Note: the PDK is modified. The flow below ran on IHP SG13G2 with a modified .lib file, in which the cells' delays, pin capacitances and power were randomly rescaled. The results are therefore not those of the original IHP SG13G2. The other PDK files (.lef, .gds, wire RC) are unchanged.

`config.mk`:
```
export PLATFORM = ihp-sg13g2
export DESIGN_NAME = sync_fifo_ctrl_flat
export DESIGN_NICKNAME = d
export VERILOG_FILES = /design/src/rtl/sync_fifo_ctrl_if.sv /design/src/rtl/sync_fifo_ctrl.sv /design/src/flat_wrapper.sv
export SDC_FILE = /design/constraint.sdc
export NUM_CORES = 2
export LEC_CHECK = 0
export BUFFER_PORTS_ARGS = -buffer_cell sg13g2_buf_2
export CAP_MARGIN = 15
export CORE_MARGIN = 35
export CORE_UTILIZATION = 44
export DETAILED_ROUTE_END_ITERATION = 8
export GPL_TIMING_DRIVEN = 0
export LIB_FILES = /design/modified/sg13g2_stdcell_typ_1p20V_25C.lib
export SLEW_MARGIN = 20
export SYNTH_ARGS = -nofsm -noshare
export SYNTH_HDL_FRONTEND = slang
export SYNTH_SLANG_ARGS = --single-unit
```
`constraint.sdc`:
```
create_clock -name clk -period 6.81 [get_ports clk]
set_input_delay 1.362 -clock clk [delete_from_list [all_inputs] [get_ports clk]]
set_output_delay 1.362 -clock clk [all_outputs]
set_load 0.03 [all_outputs]
```
`src/rtl/sync_fifo_ctrl_if.sv`:
```
// sync_fifo_ctrl_if: handshake/status bundle for sync_fifo_ctrl.
//   master: the FIFO user. It drives w_en, data_in, r_en and clr_err.
//   slave : the FIFO itself. It drives the read port, the occupancy count,
//           the status flags and the sticky error flags.
// cnt_width must equal $clog2(depth+1) of the attached FIFO.
interface sync_fifo_ctrl_if #(
   parameter int unsigned data_width = 8,
   parameter int unsigned cnt_width  = 9
);
   logic                  w_en;
   logic [data_width-1:0] data_in;
   logic                  r_en;
   logic [data_width-1:0] data_out;
   logic                  data_valid;
   logic                  full;
   logic                  empty;
   logic                  almost_full;
   logic                  almost_empty;
   logic [cnt_width-1:0]  count;
   logic                  overflow;
   logic                  underflow;
   logic                  clr_err;

   modport master (
      output w_en, data_in, r_en, clr_err,
      input  data_out, data_valid, full, empty, almost_full, almost_empty,
             count, overflow, underflow
   );

   modport slave (
      input  w_en, data_in, r_en, clr_err,
      output data_out, data_valid, full, empty, almost_full, almost_empty,
             count, overflow, underflow
   );
endinterface

```
`src/rtl/sync_fifo_ctrl.sv`:
```
// sync_fifo_ctrl: single-clock FIFO of any depth (non-power-of-two allowed).
// It holds the storage array, the wrapping read and write pointers and the
// occupancy counter. It also provides registered status flags, a registered
// read port with a valid strobe, and sticky overflow/underflow flags.
// Ports:
//   clk  - sole clock, rising edge
//   rst  - asynchronous, active-high reset
//   bus  - sync_fifo_ctrl_if.slave: w_en/data_in write side, r_en/data_out/
//          data_valid read side, full/empty/almost_* flags, count,
//          overflow/underflow sticky errors, clr_err synchronous error clear
// Storage is not reset. Every output is a register, so no combinational path
// runs from a request to an output.
module sync_fifo_ctrl #(
   parameter int unsigned data_width = 8,
   parameter int unsigned depth      = 409,
   parameter int unsigned ptr_width  = $clog2(depth),
   parameter int unsigned cnt_width  = $clog2(depth + 1),
   parameter int unsigned af_thresh  = depth - 4,
   parameter int unsigned ae_thresh  = 4
) (
   input logic             clk,
   input logic             rst,
   sync_fifo_ctrl_if.slave bus
);

   localparam logic [cnt_width-1:0] depth_c = cnt_width'(depth);
   localparam logic [cnt_width-1:0] af_c    = cnt_width'(af_thresh);
   localparam logic [cnt_width-1:0] ae_c    = cnt_width'(ae_thresh);
   localparam logic [ptr_width-1:0] last_c  = ptr_width'(depth - 1);

   logic [data_width-1:0] mem [depth];

   logic [ptr_width-1:0]  wptr_q, rptr_q;
   logic [cnt_width-1:0]  cnt_q, cnt_d;
   logic [data_width-1:0] dout_q;
   logic                  dvalid_q;
   logic                  full_q, empty_q, afull_q, aempty_q;
   logic                  ovf_q, udf_q;
   logic                  wr_acc, rd_acc;

   // Acceptance uses the registered flags from before the edge. When the FIFO
   // is full, wptr == rptr, so only the count tells full and empty apart.
   assign wr_acc = bus.w_en && !full_q;
   assign rd_acc = bus.r_en && !empty_q;

   always_comb begin
      cnt_d = cnt_q;
      if (wr_acc && !rd_acc) begin
         cnt_d = cnt_q + cnt_width'(1);
      end else if (rd_acc && !wr_acc) begin
         cnt_d = cnt_q - cnt_width'(1);
      end
   end

   always_ff @(posedge clk) begin
      if (wr_acc) begin
         mem[wptr_q] <= bus.data_in;
      end
   end

   always_ff @(posedge clk or posedge rst) begin
      if (rst) begin
         wptr_q   <= '0;
         rptr_q   <= '0;
         cnt_q    <= '0;
         dout_q   <= '0;
         dvalid_q <= 1'b0;
         full_q   <= 1'b0;
         empty_q  <= 1'b1;
         afull_q  <= 1'b0;
         aempty_q <= 1'b1;
         ovf_q    <= 1'b0;
         udf_q    <= 1'b0;
      end else begin
         if (wr_acc) begin
            wptr_q <= (wptr_q == last_c) ? '0 : wptr_q + ptr_width'(1);
         end
         if (rd_acc) begin
            rptr_q <= (rptr_q == last_c) ? '0 : rptr_q + ptr_width'(1);
            dout_q <= mem[rptr_q];
         end
         dvalid_q <= rd_acc;
         cnt_q    <= cnt_d;
         // Flags come from the next count, so they move on the same edge as count.
         full_q   <= (cnt_d == depth_c);
         empty_q  <= (cnt_d == '0);
         afull_q  <= (cnt_d >= af_c);
         aempty_q <= (cnt_d <= ae_c);
         // A new error event in the same cycle as clr_err takes priority.
         if (bus.w_en && full_q) begin
            ovf_q <= 1'b1;
         end else if (bus.clr_err) begin
            ovf_q <= 1'b0;
         end
         if (bus.r_en && empty_q) begin
            udf_q <= 1'b1;
         end else if (bus.clr_err) begin
            udf_q <= 1'b0;
         end
      end
   end

   assign bus.data_out     = dout_q;
   assign bus.data_valid   = dvalid_q;
   assign bus.full         = full_q;
   assign bus.empty        = empty_q;
   assign bus.almost_full  = afull_q;
   assign bus.almost_empty = aempty_q;
   assign bus.count        = cnt_q;
   assign bus.overflow     = ovf_q;
   assign bus.underflow    = udf_q;

endmodule

```
`src/flat_wrapper.sv`:
```
// flat-port wrapper written by rule: the top's interface ports become plain ports
module sync_fifo_ctrl_flat 
#(
   parameter int unsigned data_width = 8,
   parameter int unsigned depth      = 409,
   parameter int unsigned ptr_width  = $clog2(depth),
   parameter int unsigned cnt_width  = $clog2(depth + 1),
   parameter int unsigned af_thresh  = depth - 4,
   parameter int unsigned ae_thresh  = 4
)
  (clk, rst, bus_w_en, bus_data_in, bus_r_en, bus_clr_err, bus_data_out, bus_data_valid, bus_full, bus_empty, bus_almost_full, bus_almost_empty, bus_count, bus_overflow, bus_underflow);
  sync_fifo_ctrl_if #(.data_width(data_width), .cnt_width(cnt_width)) bus_i ();
  input logic clk;
  input logic rst;
  input wire logic [$bits(bus_i.w_en)-1:0] bus_w_en;
  input wire logic [$bits(bus_i.data_in)-1:0] bus_data_in;
  input wire logic [$bits(bus_i.r_en)-1:0] bus_r_en;
  input wire logic [$bits(bus_i.clr_err)-1:0] bus_clr_err;
  output wire logic [$bits(bus_i.data_out)-1:0] bus_data_out;
  output wire logic [$bits(bus_i.data_valid)-1:0] bus_data_valid;
  output wire logic [$bits(bus_i.full)-1:0] bus_full;
  output wire logic [$bits(bus_i.empty)-1:0] bus_empty;
  output wire logic [$bits(bus_i.almost_full)-1:0] bus_almost_full;
  output wire logic [$bits(bus_i.almost_empty)-1:0] bus_almost_empty;
  output wire logic [$bits(bus_i.count)-1:0] bus_count;
  output wire logic [$bits(bus_i.overflow)-1:0] bus_overflow;
  output wire logic [$bits(bus_i.underflow)-1:0] bus_underflow;
  assign bus_i.w_en = bus_w_en;
  assign bus_i.data_in = bus_data_in;
  assign bus_i.r_en = bus_r_en;
  assign bus_i.clr_err = bus_clr_err;
  assign bus_data_out = bus_i.data_out;
  assign bus_data_valid = bus_i.data_valid;
  assign bus_full = bus_i.full;
  assign bus_empty = bus_i.empty;
  assign bus_almost_full = bus_i.almost_full;
  assign bus_almost_empty = bus_i.almost_empty;
  assign bus_count = bus_i.count;
  assign bus_overflow = bus_i.overflow;
  assign bus_underflow = bus_i.underflow;
  sync_fifo_ctrl #(.data_width(data_width), .depth(depth), .ptr_width(ptr_width), .cnt_width(cnt_width), .af_thresh(af_thresh), .ae_thresh(ae_thresh)) u_core (.clk(clk), .rst(rst), .bus(bus_i));
endmodule
```
`ihp-sg13g2_excerpts/config.mk`:
```
# From ihp-sg13g2/config.mk (excerpt)
# A value set with ?= is a default, which the design's own settings replace.
export DONT_USE_CELLS += \
sg13g2_lgcp_1 \
sg13g2_sighold \
sg13g2_slgcp_1 \
sg13g2_dfrbp_2
export CORE_MARGIN ?= 17.5
export PLACE_DENSITY ?= 0.65
export MIN_ROUTING_LAYER    ?= Metal2
export MAX_ROUTING_LAYER    ?= Metal5
```
`ihp-sg13g2_excerpts/tech.lef`:
```
# From ihp-sg13g2/lef/sg13g2_tech.lef (excerpt)
LAYER Metal1
  TYPE ROUTING ;
  DIRECTION HORIZONTAL ;
  PITCH 0.42 ;
  WIDTH 0.16 ;
END Metal1
LAYER Metal2
  TYPE ROUTING ;
  DIRECTION VERTICAL ;
  PITCH 0.48 ;
  WIDTH 0.20 ;
END Metal2
LAYER Metal3
  TYPE ROUTING ;
  DIRECTION HORIZONTAL ;
  PITCH 0.42 ;
  WIDTH 0.20 ;
END Metal3
LAYER Metal4
  TYPE ROUTING ;
  DIRECTION VERTICAL ;
  PITCH 0.48 ;
  WIDTH 0.20 ;
END Metal4
LAYER Metal5
  TYPE ROUTING ;
  DIRECTION HORIZONTAL ;
  PITCH 0.42 ;
  WIDTH 0.20 ;
END Metal5
# From ihp-sg13g2/lef/sg13g2_stdcell.lef (excerpt)
SITE CoreSite
  CLASS CORE ;
  SIZE 0.48 BY 3.78 ;
END CoreSite
```
`ihp-sg13g2_excerpts/setRC.tcl`:
```
# From ihp-sg13g2/setRC.tcl (excerpt)
# Resistance in kohm and capacitance in pF, per um of wire. Final timing uses extracted values instead.
set_layer_rc -layer Metal2 -resistance 2.53519E-03 -capacitance 1.69121E-04
set_layer_rc -layer Metal3 -resistance 1.54329E-03 -capacitance 1.82832E-04
set_layer_rc -layer Metal4 -resistance 6.31424E-04 -capacitance 1.66454E-04
set_layer_rc -layer Metal5 -resistance 6.84051E-04 -capacitance 8.57431E-05
set_wire_rc -signal -resistance 2.07259E-03 -capacitance 1.73072E-04
set_wire_rc -clock -resistance 2.48603E-03 -capacitance 1.44812E-04
```
`ihp-sg13g2_excerpts/modified/cells.lib`:
```
/* modified .lib (not the original values) */
/* Excerpt of the modified library that the flow read. Cells: for some kinds of gate, the type with
   the most instances after synthesis. Some cells of the worst setup path after layout are included.
   Some of that path's arcs have their delay table, with only the index points near the path's slews
   and loads. Where several tables fit an arc's edges, the slowest sets its delay; tables that set
   no delay on this path are left out. The other tables are samples, cut to their first index
   points. Other cells, attributes and tables are omitted. */
/* /design/modified/sg13g2_stdcell_typ_1p20V_25C.lib (modified) */
library (sg13g2_stdcell_typ_1p20V_25C) {
  delay_model : table_lookup;
  capacitive_load_unit (1,pf);
  leakage_power_unit : "1pW";
  time_unit : "1ns";
  voltage_unit : "1V";
  nom_voltage : 1.2;
  power_lut_template (POWER_7x7ds1) {
    variable_1 : input_transition_time;
    variable_2 : total_output_net_capacitance;
  }
  lu_table_template (TIMING_DELAY_7x7ds1) {
    variable_1 : input_net_transition;
    variable_2 : total_output_net_capacitance;
  }
  power_lut_template (passive_POWER_7x1ds1) {
    variable_1 : input_transition_time;
  }
  cell (sg13g2_a22oi_1) {
    area : 10.8486;
    cell_leakage_power : 202.743;
    pin (Y) {
      direction : "output";
      function : "!((A1*A2)+(B1*B2))";
      timing () {
        related_pin : "A2";
        timing_sense : negative_unate;
        timing_type : combinational;
        when : "(A1 * B1)";
        cell_rise (TIMING_DELAY_7x7ds1) {
          index_1 ("0.0966, 0.174, 0.3294");
          index_2 ("0.001, 0.0234, 0.039");
          values ( \
            "0.189275, 0.467719, 0.65407", \
            "0.228209, 0.526418, 0.714152", \
            "0.280624, 0.629961, 0.828956" \
          );
        }
      }
    }
    pin (A1) {
      direction : "input";
      capacitance : 0.00207942;
    }
    pin (A2) {
      direction : "input";
      capacitance : 0.00207411;
    }
    pin (B1) {
      direction : "input";
      capacitance : 0.00203537;
    }
    pin (B2) {
      direction : "input";
      capacitance : 0.00202031;
    }
  }
  cell (sg13g2_and2_1) {
    area : 9.072;
    cell_leakage_power : 282.101;
    pin (X) {
      direction : "output";
      function : "(A*B)";
      timing () {
        related_pin : "B";
        timing_sense : positive_unate;
        timing_type : combinational;
        cell_fall (TIMING_DELAY_7x7ds1) {
          index_1 ("0.174, 0.3294, 0.6408");
          index_2 ("0.001, 0.0234");
          values ( \
            "0.209091, 0.31116", \
            "0.266787, 0.374872", \
            "0.345905, 0.465591" \
          );
        }
      }
    }
    pin (A) {
      direction : "input";
      capacitance : 0.0020849;
    }
    pin (B) {
      direction : "input";
      capacitance : 0.00207962;
    }
  }
  cell (sg13g2_buf_1) {
    area : 7.2576;
    cell_leakage_power : 165.475;
    pin (X) {
      direction : "output";
      function : "A";
      internal_power () {
        related_pin : "A";
        rise_power (POWER_7x7ds1) {
          index_1 ("0.0186, 0.0966");
          index_2 ("0.001, 0.0234");
          values ( \
            "0.00480011, 0.00514451", \
            "0.00457216, 0.00485445" \
          );
        }
      }
    }
    pin (A) {
      direction : "input";
      capacitance : 0.00153911;
    }
  }
  cell (sg13g2_buf_2) {
    area : 9.072;
    pin (X) {
      direction : "output";
      function : "A";
      timing () {
        related_pin : "A";
        timing_sense : positive_unate;
        timing_type : combinational;
        cell_fall (TIMING_DELAY_7x7ds1) {
          index_1 ("0.0186, 0.0966, 0.174, 0.3294");
          index_2 ("0.001, 0.0468, 0.078, 0.1296, 0.216");
          values ( \
            "0.111107, 0.223074, 0.287025, 0.391637, 0.56616", \
            "0.177138, 0.291471, 0.355577, 0.460125, 0.634594", \
            "0.220551, 0.338351, 0.402735, 0.507265, 0.681672", \
            "0.281798, 0.408257, 0.472536, 0.576947, 0.751114" \
          );
        }
      }
    }
    pin (A) {
      direction : "input";
      capacitance : 0.0017811;
    }
  }
  cell (sg13g2_dfrbpq_1) {
    area : 48.9888;
    cell_leakage_power : 862.772;
    pin (Q) {
      direction : "output";
      function : "IQ";
      timing () {
        related_pin : "CLK";
        timing_sense : non_unate;
        timing_type : rising_edge;
        cell_fall (TIMING_DELAY_7x7ds1) {
          index_1 ("0.0186, 0.0966");
          index_2 ("0.001, 0.0234");
          values ( \
            "0.29777, 0.403598", \
            "0.370355, 0.476426" \
          );
        }
      }
    }
    pin (CLK) {
      direction : "input";
      capacitance : 0.0026035;
      internal_power () {
        rise_power (passive_POWER_7x1ds1) {
          index_1 ("0.0186, 0.0966, 0.174");
          values ( \
            "0.0130352, 0.0125794, 0.0126105" \
          );
        }
      }
    }
    pin (D) {
      direction : "input";
      capacitance : 0.00133444;
    }
    pin (RESET_B) {
      direction : "input";
      capacitance : 0.00478146;
    }
    ff (IQ,IQN) {
      clear : "RESET_B'";
      clocked_on : "CLK";
      next_state : "D";
    }
  }
  cell (sg13g2_inv_1) {
    area : 5.4432;
    cell_leakage_power : 100.805;
    pin (Y) {
      direction : "output";
      function : "!(A)";
      timing () {
        related_pin : "A";
        timing_sense : negative_unate;
        timing_type : combinational;
        cell_rise (TIMING_DELAY_7x7ds1) {
          index_1 ("0.0186, 0.0966, 0.174");
          index_2 ("0.001, 0.0234, 0.039");
          values ( \
            "0.0324922, 0.134137, 0.202456", \
            "0.0629368, 0.201259, 0.2723", \
            "0.0781457, 0.254427, 0.333754" \
          );
        }
      }
    }
    pin (A) {
      direction : "input";
      capacitance : 0.00266673;
    }
  }
  cell (sg13g2_mux2_1) {
    area : 18.144;
    cell_leakage_power : 495.141;
    pin (X) {
      direction : "output";
      function : "(!S*A0)+(S*A1)";
      timing () {
        related_pin : "A0";
        timing_sense : positive_unate;
        timing_type : combinational;
        cell_rise (TIMING_DELAY_7x7ds1) {
          index_1 ("0.0186, 0.0966, 0.174");
          index_2 ("0.001, 0.0234");
          values ( \
            "0.115088, 0.217964", \
            "0.166823, 0.270183", \
            "0.202027, 0.306689" \
          );
        }
      }
      internal_power () {
        related_pin : "S";
        rise_power (POWER_7x7ds1) {
          index_1 ("0.0186, 0.0966");
          index_2 ("0.001, 0.0234");
          values ( \
            "0.0115275, 0.0120109", \
            "0.0114115, 0.0118703" \
          );
        }
      }
    }
    pin (A0) {
      direction : "input";
      capacitance : 0.00264152;
    }
    pin (A1) {
      direction : "input";
      capacitance : 0.00274038;
    }
    pin (S) {
      direction : "input";
      capacitance : 0.00479779;
    }
  }
  cell (sg13g2_nand2_1) {
    area : 7.2576;
    cell_leakage_power : 87.7452;
    pin (Y) {
      direction : "output";
      function : "!(A*B)";
      timing () {
        related_pin : "B";
        timing_sense : negative_unate;
        timing_type : combinational;
        cell_fall (TIMING_DELAY_7x7ds1) {
          index_1 ("0.174, 0.3294");
          index_2 ("0.0234, 0.039");
          values ( \
            "0.221886, 0.298322", \
            "0.279772, 0.365774" \
          );
        }
      }
    }
    pin (A) {
      direction : "input";
      capacitance : 0.00259734;
    }
    pin (B) {
      direction : "input";
      capacitance : 0.00268031;
    }
  }
  cell (sg13g2_nor2_1) {
    area : 7.2576;
    cell_leakage_power : 189.895;
    pin (Y) {
      direction : "output";
      function : "!(A+B)";
      timing () {
        related_pin : "A";
        timing_sense : negative_unate;
        timing_type : combinational;
        cell_rise (TIMING_DELAY_7x7ds1) {
          index_1 ("0.0186, 0.0966");
          index_2 ("0.001, 0.0234, 0.039");
          values ( \
            "0.0834763, 0.344105, 0.522765", \
            "0.130565, 0.40604, 0.585301" \
          );
        }
      }
    }
    pin (A) {
      direction : "input";
      capacitance : 0.00203726;
    }
    pin (B) {
      direction : "input";
      capacitance : 0.00195577;
    }
  }
  cell (sg13g2_o21ai_1) {
    area : 9.072;
    cell_leakage_power : 244.415;
    pin (Y) {
      direction : "output";
      function : "!((A1+A2)*B1)";
      timing () {
        related_pin : "A1";
        timing_sense : negative_unate;
        timing_type : combinational;
        cell_rise (TIMING_DELAY_7x7ds1) {
          index_1 ("0.0186, 0.0966");
          index_2 ("0.001, 0.0234");
          values ( \
            "0.0915729, 0.306369", \
            "0.130627, 0.350764" \
          );
        }
      }
    }
    pin (A1) {
      direction : "input";
      capacitance : 0.00333783;
    }
    pin (A2) {
      direction : "input";
      capacitance : 0.00330719;
    }
    pin (B1) {
      direction : "input";
      capacitance : 0.00317753;
    }
  }
  cell (sg13g2_or2_1) {
    area : 9.072;
    cell_leakage_power : 205.662;
    pin (X) {
      direction : "output";
      function : "(A+B)";
      timing () {
        related_pin : "A";
        timing_sense : positive_unate;
        timing_type : combinational;
        cell_rise (TIMING_DELAY_7x7ds1) {
          index_1 ("0.0186, 0.0966, 0.174");
          index_2 ("0.001, 0.0234");
          values ( \
            "0.0631307, 0.137022", \
            "0.104754, 0.179231", \
            "0.131597, 0.207048" \
          );
        }
      }
    }
    pin (A) {
      direction : "input";
      capacitance : 0.00187625;
    }
    pin (B) {
      direction : "input";
      capacitance : 0.00174581;
    }
  }
  cell (sg13g2_tiehi) {
    area : 7.2576;
    cell_leakage_power : 129.487;
    pin (L_HI) {
      direction : "output";
      function : "1";
    }
  }
  cell (sg13g2_xnor2_1) {
    area : 14.5152;
    cell_leakage_power : 368.11;
    pin (Y) {
      direction : "output";
      function : "!(A^B)";
      timing () {
        related_pin : "A";
        timing_sense : non_unate;
        timing_type : combinational;
        cell_rise (TIMING_DELAY_7x7ds1) {
          index_1 ("0.0186, 0.0966");
          index_2 ("0.001, 0.0234");
          values ( \
            "0.0913854, 0.313177", \
            "0.137656, 0.367219" \
          );
        }
      }
    }
    pin (A) {
      direction : "input";
      capacitance : 0.00494718;
    }
    pin (B) {
      direction : "input";
      capacitance : 0.00447771;
    }
  }
}
```
# results with the modified .lib
# Use of the excerpt's cells after synthesis
[synth_cell_usage] cell_type="mux2_1" count=3405 area_um2=61780.3
[synth_cell_usage] cell_type="dfrbpq_1" count=3314 area_um2=162348.9
[synth_cell_usage] cell_type="buf_1" count=529 area_um2=3839.3
[synth_cell_usage] cell_type="buf_2" count=505 area_um2=4581.4
[synth_cell_usage] cell_type="nand2_1" count=441 area_um2=3200.6
[synth_cell_usage] cell_type="nor2_1" count=257 area_um2=1865.2
[synth_cell_usage] cell_type="a22oi_1" count=198 area_um2=2148.0
[synth_cell_usage] cell_type="o21ai_1" count=84 area_um2=762.0
[synth_cell_usage] cell_type="and2_1" count=41 area_um2=372.0
[synth_cell_usage] cell_type="inv_1" count=30 area_um2=163.3
[synth_cell_usage] cell_type="xnor2_1" count=21 area_um2=304.8
[synth_cell_usage] cell_type="or2_1" count=19 area_um2=172.4
[synth_cell_usage] cell_type="tiehi" count=1 area_um2=7.3
[synth_cell_usage] cell_type="types not in the excerpt (22)" count=1647 area_um2=41464.5
[synth_cell_usage] cell_type="all cells" count=10492 area_um2=283009.9

# Slew, load and delay along the final worst setup path
# With extracted wires. A load is pins plus wire; the timer also models wire resistance, so a delay can differ from the table's value at that load.
[layout_path_start] kind="register to register" launch_clk_at_ns=0.9975
[layout_arcs] cell_type="dfrbpq_1" pins="CLK -> Q" edge_in_out="rise -> fall" wire_delay_in_ns=0.0000 in_slew_ns=0.0561 load_pF=0.0029 arc_delay_ns=0.3416
[layout_arcs] cell_type="buf_2" pins="A -> X" edge_in_out="fall -> fall" wire_delay_in_ns=0.0000 in_slew_ns=0.0376 load_pF=0.0224 arc_delay_ns=0.1794
[layout_arcs] cell_type="buf_8" pins="A -> X" edge_in_out="fall -> fall" wire_delay_in_ns=0.0005 in_slew_ns=0.0842 load_pF=0.0047 arc_delay_ns=0.1740
[layout_arcs] cell_type="buf_1" pins="A -> X" edge_in_out="fall -> fall" wire_delay_in_ns=0.0000 in_slew_ns=0.0361 load_pF=0.0406 arc_delay_ns=0.2799
[layout_arcs] cell_type="and2_1" pins="B -> X" edge_in_out="fall -> fall" wire_delay_in_ns=0.0006 in_slew_ns=0.2370 load_pF=0.0022 arc_delay_ns=0.2381
[layout_arcs] cell_type="buf_1" pins="A -> X" edge_in_out="fall -> fall" wire_delay_in_ns=0.0000 in_slew_ns=0.0446 load_pF=0.0095 arc_delay_ns=0.1542
[layout_arcs] cell_type="buf_8" pins="A -> X" edge_in_out="fall -> fall" wire_delay_in_ns=0.0001 in_slew_ns=0.0704 load_pF=0.0590 arc_delay_ns=0.1968
[layout_arcs] cell_type="buf_2" pins="A -> X" edge_in_out="fall -> fall" wire_delay_in_ns=0.0014 in_slew_ns=0.0684 load_pF=0.1445 arc_delay_ns=0.4624
[layout_arcs] cell_type="buf_4" pins="A -> X" edge_in_out="fall -> fall" wire_delay_in_ns=0.0024 in_slew_ns=0.4147 load_pF=0.1196 arc_delay_ns=0.4716
[layout_arcs] cell_type="buf_2" pins="A -> X" edge_in_out="fall -> fall" wire_delay_in_ns=0.0021 in_slew_ns=0.1978 load_pF=0.1509 arc_delay_ns=0.5565
[layout_arcs] cell_type="a22oi_1" pins="A1 -> Y" edge_in_out="fall -> rise" wire_delay_in_ns=0.0089 in_slew_ns=0.4347 load_pF=0.0072 arc_delay_ns=0.3751
[layout_arcs] cell_type="nand2_1" pins="B -> Y" edge_in_out="rise -> fall" wire_delay_in_ns=0.0001 in_slew_ns=0.2735 load_pF=0.0334 arc_delay_ns=0.3112
[layout_arcs] cell_type="a22oi_1" pins="A2 -> Y" edge_in_out="fall -> rise" wire_delay_in_ns=0.0016 in_slew_ns=0.2631 load_pF=0.0259 arc_delay_ns=0.6162
[layout_arcs] cell_type="nand4_1" pins="B -> Y" edge_in_out="rise -> fall" wire_delay_in_ns=0.0007 in_slew_ns=0.6968 load_pF=0.0265 arc_delay_ns=0.5652
[layout_arcs] cell_type="a221oi_1" pins="A2 -> Y" edge_in_out="fall -> rise" wire_delay_in_ns=0.0010 in_slew_ns=0.4408 load_pF=0.0544 arc_delay_ns=1.4888
[layout_arcs] cell_type="a21oi_2" pins="A2 -> Y" edge_in_out="rise -> fall" wire_delay_in_ns=0.0031 in_slew_ns=1.5121 load_pF=0.0093 arc_delay_ns=0.5269
[layout_path_end] t_arrival_ns=7.9582 required_ns=7.3302 setup_slack_ns=-0.6280

# results with the modified .lib
==> run_results.csv <==
group,metric,value,unit
route,vias,111000,
status,violations,"fanout limit, setup timing",
cts,htree_num_levels,6,
cts,root_buffer,"buf_16",
min_path,min_path_cells,1,
power_and_ir_drop,ir_drop,7920,uV
critical_path,critical_path.top_delay_family,"compound AO/OA/AOI/OAI gates",
grt,antenna_found_initial,106,
sta,drv_fanout,20,
status,status,"finished with violations",
synth,ys_seq_area_share,57.4,%
cts,clk_pin_slew_worst_paths,0.06,ns
power_and_ir_drop,pwr-share-seq,47.0,%
cts,clk_path_buf_depth,4,
critical_path,worstReg2RegEnd,"u_core.bus.data_out[7]",
critical_path,worstSetupStartpoint,"u_core.rptr_q[3]",
synth,synth_top_area_share,57.4,%
critical_path,endpoint,"u_core.bus.data_out[7]",
critical_path,cp.arrival,7.96,ns
route,drc_errors,0,
sta,fin_crit_sh,109,%
critical_path,cp-start-kind,"flip-flop",
placement,hpwl,843,mm
min_path,min_from,"u_core.mem[387][5]",
sta,layout_setup_ws,-0.628,ns
die,core,639000,um^2
run,maxCapViolCount,0,
route,routedWlPerCell,73.7,um
sta,final-hold-violation-count,0,
power_and_ir_drop,comb_power_share,32.3,%
synth,synthFlopType,"dfrbpq_1",
critical_path,path_buf_inv,8,
cts,clk_latency,1.00,ns
synth,yosys_warnings,1,
route,routed_via_density,7.43,
sta,post-route-min-period,7.44,ns
cts,cts_tree,"built",
grt,grt_pass1_wl,1350,mm
die,die_w,872,um
sta,finalSetupViolCount,8,
sta,finClkSkew,0.0353,ns
sta,clock.fmax,134,MHz
critical_path,crit_path_max_incr_delay,1.49,ns
critical_path,path_depth,15,
sta,tightest_slew,1.86,ns
synth,avgSynthCellArea,27.0,um^2
power_and_ir_drop,total_leakage_power,45500,nW
route,metal2_length,421,mm
synth,synthTopCellsByArea,"dfrbpq_1, mux2_1, mux4_1",
placement,dpl.cell_count,14400,
die,dieArea,760000,um^2
die,die_h,872,um
critical_path,end_kind,"flip-flop",
grt,grt_max_degree,17,
critical_path,r2r_start,"u_core.rptr_q[3]",
grt,grt_usage,17.8,%
synth,netlist.top_cell.by_area,"dfrbpq_1",
critical_path,crit_chain,"buf_2 -> buf_8 -> buf_1 -> and2_1 -> buf_1 -> buf_8 -> buf_2 -> buf_4 -> buf_2 -> a22oi_1 -> nand2_1 -> a22oi_1 -> nand4_1 -> a221oi_1 -> a21oi_2",
min_path,hp-class,"flip-flop to flip-flop",
sta,finalMaxSlewViolations,0,
cts,clock_sinks,3314,
synth,synthDistinctLibCells,35,
placement,gp_congestion,0.599,
final_layout,final_core_util,52.7,%
synth,synth_area,283000,um^2
die,rows,211,
power_and_ir_drop,switching_power,19.6,mW
power_and_ir_drop,internal_power,51.7,mW
grt,first_global_vias,102000,
final_layout,layoutNonFillerInstCount,15000,
synth,synthCells,10500,
route,drtIter0Drc,16300,
critical_path,reg2reg_depth,15,
critical_path,cp_common_cell,"buf_2",
placement,io_buffer_count,27,
cts,cts_inserted_buffers,484,
route,wl,1100,mm
critical_path,cp.required,7.33,ns
route,drt-pass1-iter-count,6,
die,start_util,44.3,%
power_and_ir_drop,p_clk_share,20.8,%
critical_path,crit_type,"flip-flop to flip-flop",
final_layout,syn2layout_area_growth,19.0,%
grt,grt.overflow.total,0,
die,io-pin-count,37,
route,wl_metal4,147,mm
route,metal3_length,499,mm
power_and_ir_drop,swShare,27.4,%
sta,grt_setup_unrepaired,"yes",
final_layout,drive_gt1_share,10.5,%
critical_path,r2r_setup_slack,-0.63,ns
route,ant_nets,0,
power_and_ir_drop,power_density,212,nW/um^2
cts,cts_hold_buf,0,
synth,ys_ff_latch,3314,
critical_path,path_max_fanout,8,
critical_path,cp_slowest_cell,"a221oi_1",
sta,maxSlewHeadroom,25.8,%
die,taps,0,
final_layout,fin_nets,14900,
-- per-layer routing --
metal | global-route usage [%] | vias up | share of wire (%)
Metal5 | 1.63 | - | 3.3
Metal2 | 35.4 | 54200 | 38
Metal1 | - | 47200 | -
Metal4 | 5.08 | 1217 | 13
Metal3 | 29.8 | 8490 | 45
-- worst min path at each step --
stage | end
after global routing | u_core.bus.overflow
after CTS | u_core.bus.overflow
after global placement | u_core.mem[340][2]
after detailed placement | u_core.mem[340][2]
after floorplan | u_core.mem[289][5]
final | u_core.mem[387][5]
-- what timing repair did --
action / CTS / global route
gates resized for setup: 256 / 24
setup endpoints to repair: 16 / 136
pin swaps: 20 / 12
setup buffers: 3 / 2
-- layout make-up --
cell class / count / area [um^2]
fillers: 32500 / 303000
flip-flops and latches: 3314 / 162000
multi-input cells: 5791 / 107000
tie cells: 3272 / 23700
clock buffers: 517 / 23500
plain buffers: 1353 / 14300
repair buffers: 628 / 5850
diodes: 55 / 299
inverters: 33 / 189
clock inverters: 1 / 18.1
-- synth_stat cells, drive strengths merged (36+ instances only) --
cell	count
mux2	3405
and2	41
nand2	441
nor2	257
nor4	36
buf	1353
mux4	792
nor3	63
a21oi	121
o21ai	84
nand3	50
a221oi	65
a22oi	198
dfrbpq	3314
nand2b	84
-- through the flow --
step | hold WS (ns) | instance area (um^2) | power (mW) | worst slack (ns) | setup TNS, ns
floorplan | 0.541 | 307000 | 44.3 | 3.20 | 0
global placement | 0.563 | 307000 | 54.7 | -0.568 | -2.11
detailed placement | 0.564 | 312000 | 56.6 | -4.66 | -145.73
CTS | 0.561 | 336000 | 70.3 | 0.00634 | 0
global route | 0.578 | 337000 | 71.5 | -0.307 | -0.307
finish | 0.593 | 337000 | 71.4 | -0.628 | -2.77
-- sequential cells by signal (all words and copies together), names as in the netlist --
signal / count
u_core.bus.full: 1
u_core.bus.almost_full: 1
u_core.mem: 3272
u_core.wptr_q: 9
u_core.bus.data_valid: 1
u_core.rptr_q: 9
u_core.bus.overflow: 1
u_core.bus.data_out: 8
u_core.bus.count: 9
u_core.bus.almost_empty: 1
u_core.bus.empty: 1
u_core.bus.underflow: 1
-- cells in the final DEF, fill, tap and decap left out, types with 30 or more instances in the layout --
cell type / Yosys / final
mux2_1: 3405 / 3405
dfrbpq_1: 3314 / 3314
tiehi: 1 / 3272
buf_1: 529 / 954
mux4_1: 792 / 792
buf_2: 505 / 591
buf_16: 2 / 521
nand2_1: 441 / 438
buf_4: 211 / 273
nor2_1: 257 / 253
a22oi_1: 198 / 198
buf_8: 106 / 159
a21oi_1: 121 / 116
nand2b_1: 84 / 84
o21ai_1: 84 / 84
a221oi_1: 65 / 65
nor3_1: 63 / 61
antennanp: 0 / 55
nand3_1: 50 / 50
and2_1: 41 / 41
inv_1: 30 / 30
-- cell families (layout without fill, tap and decap cells) --
| family | count (synthesis) | in the layout | synth area share, % |
|---|---|---|---|
| buffers and inverters | 1386 | 2532 | 5.04 |
| xor gates and xnor gates | 24 | 24 | 0.123 |
| AOI/OAI and AO/OA | 488 | 488 | 1.84 |
| DFF | 3314 | 3314 | 57.4 |
| muxes | 4197 | 4197 | 32.5 |
| other | 1 | 3327 | 0.00256 |
| and+or+nand+nor | 1082 | 1082 | 3.14 |
-- power groups by stage --
stage | Clock [mW] | Sequential [mW] | Combinational [mW]
floorplan | 0 | 33.8 | 10.5
global placement | 0 | 34.0 | 20.8
detailed placement | 0 | 34.0 | 22.6
CTS | 14.4 | 33.5 | 22.4
global route | 15.1 | 33.6 | 22.9
finish | 14.8 | 33.5 | 23.0
Power figures use the tool's default switching activity.
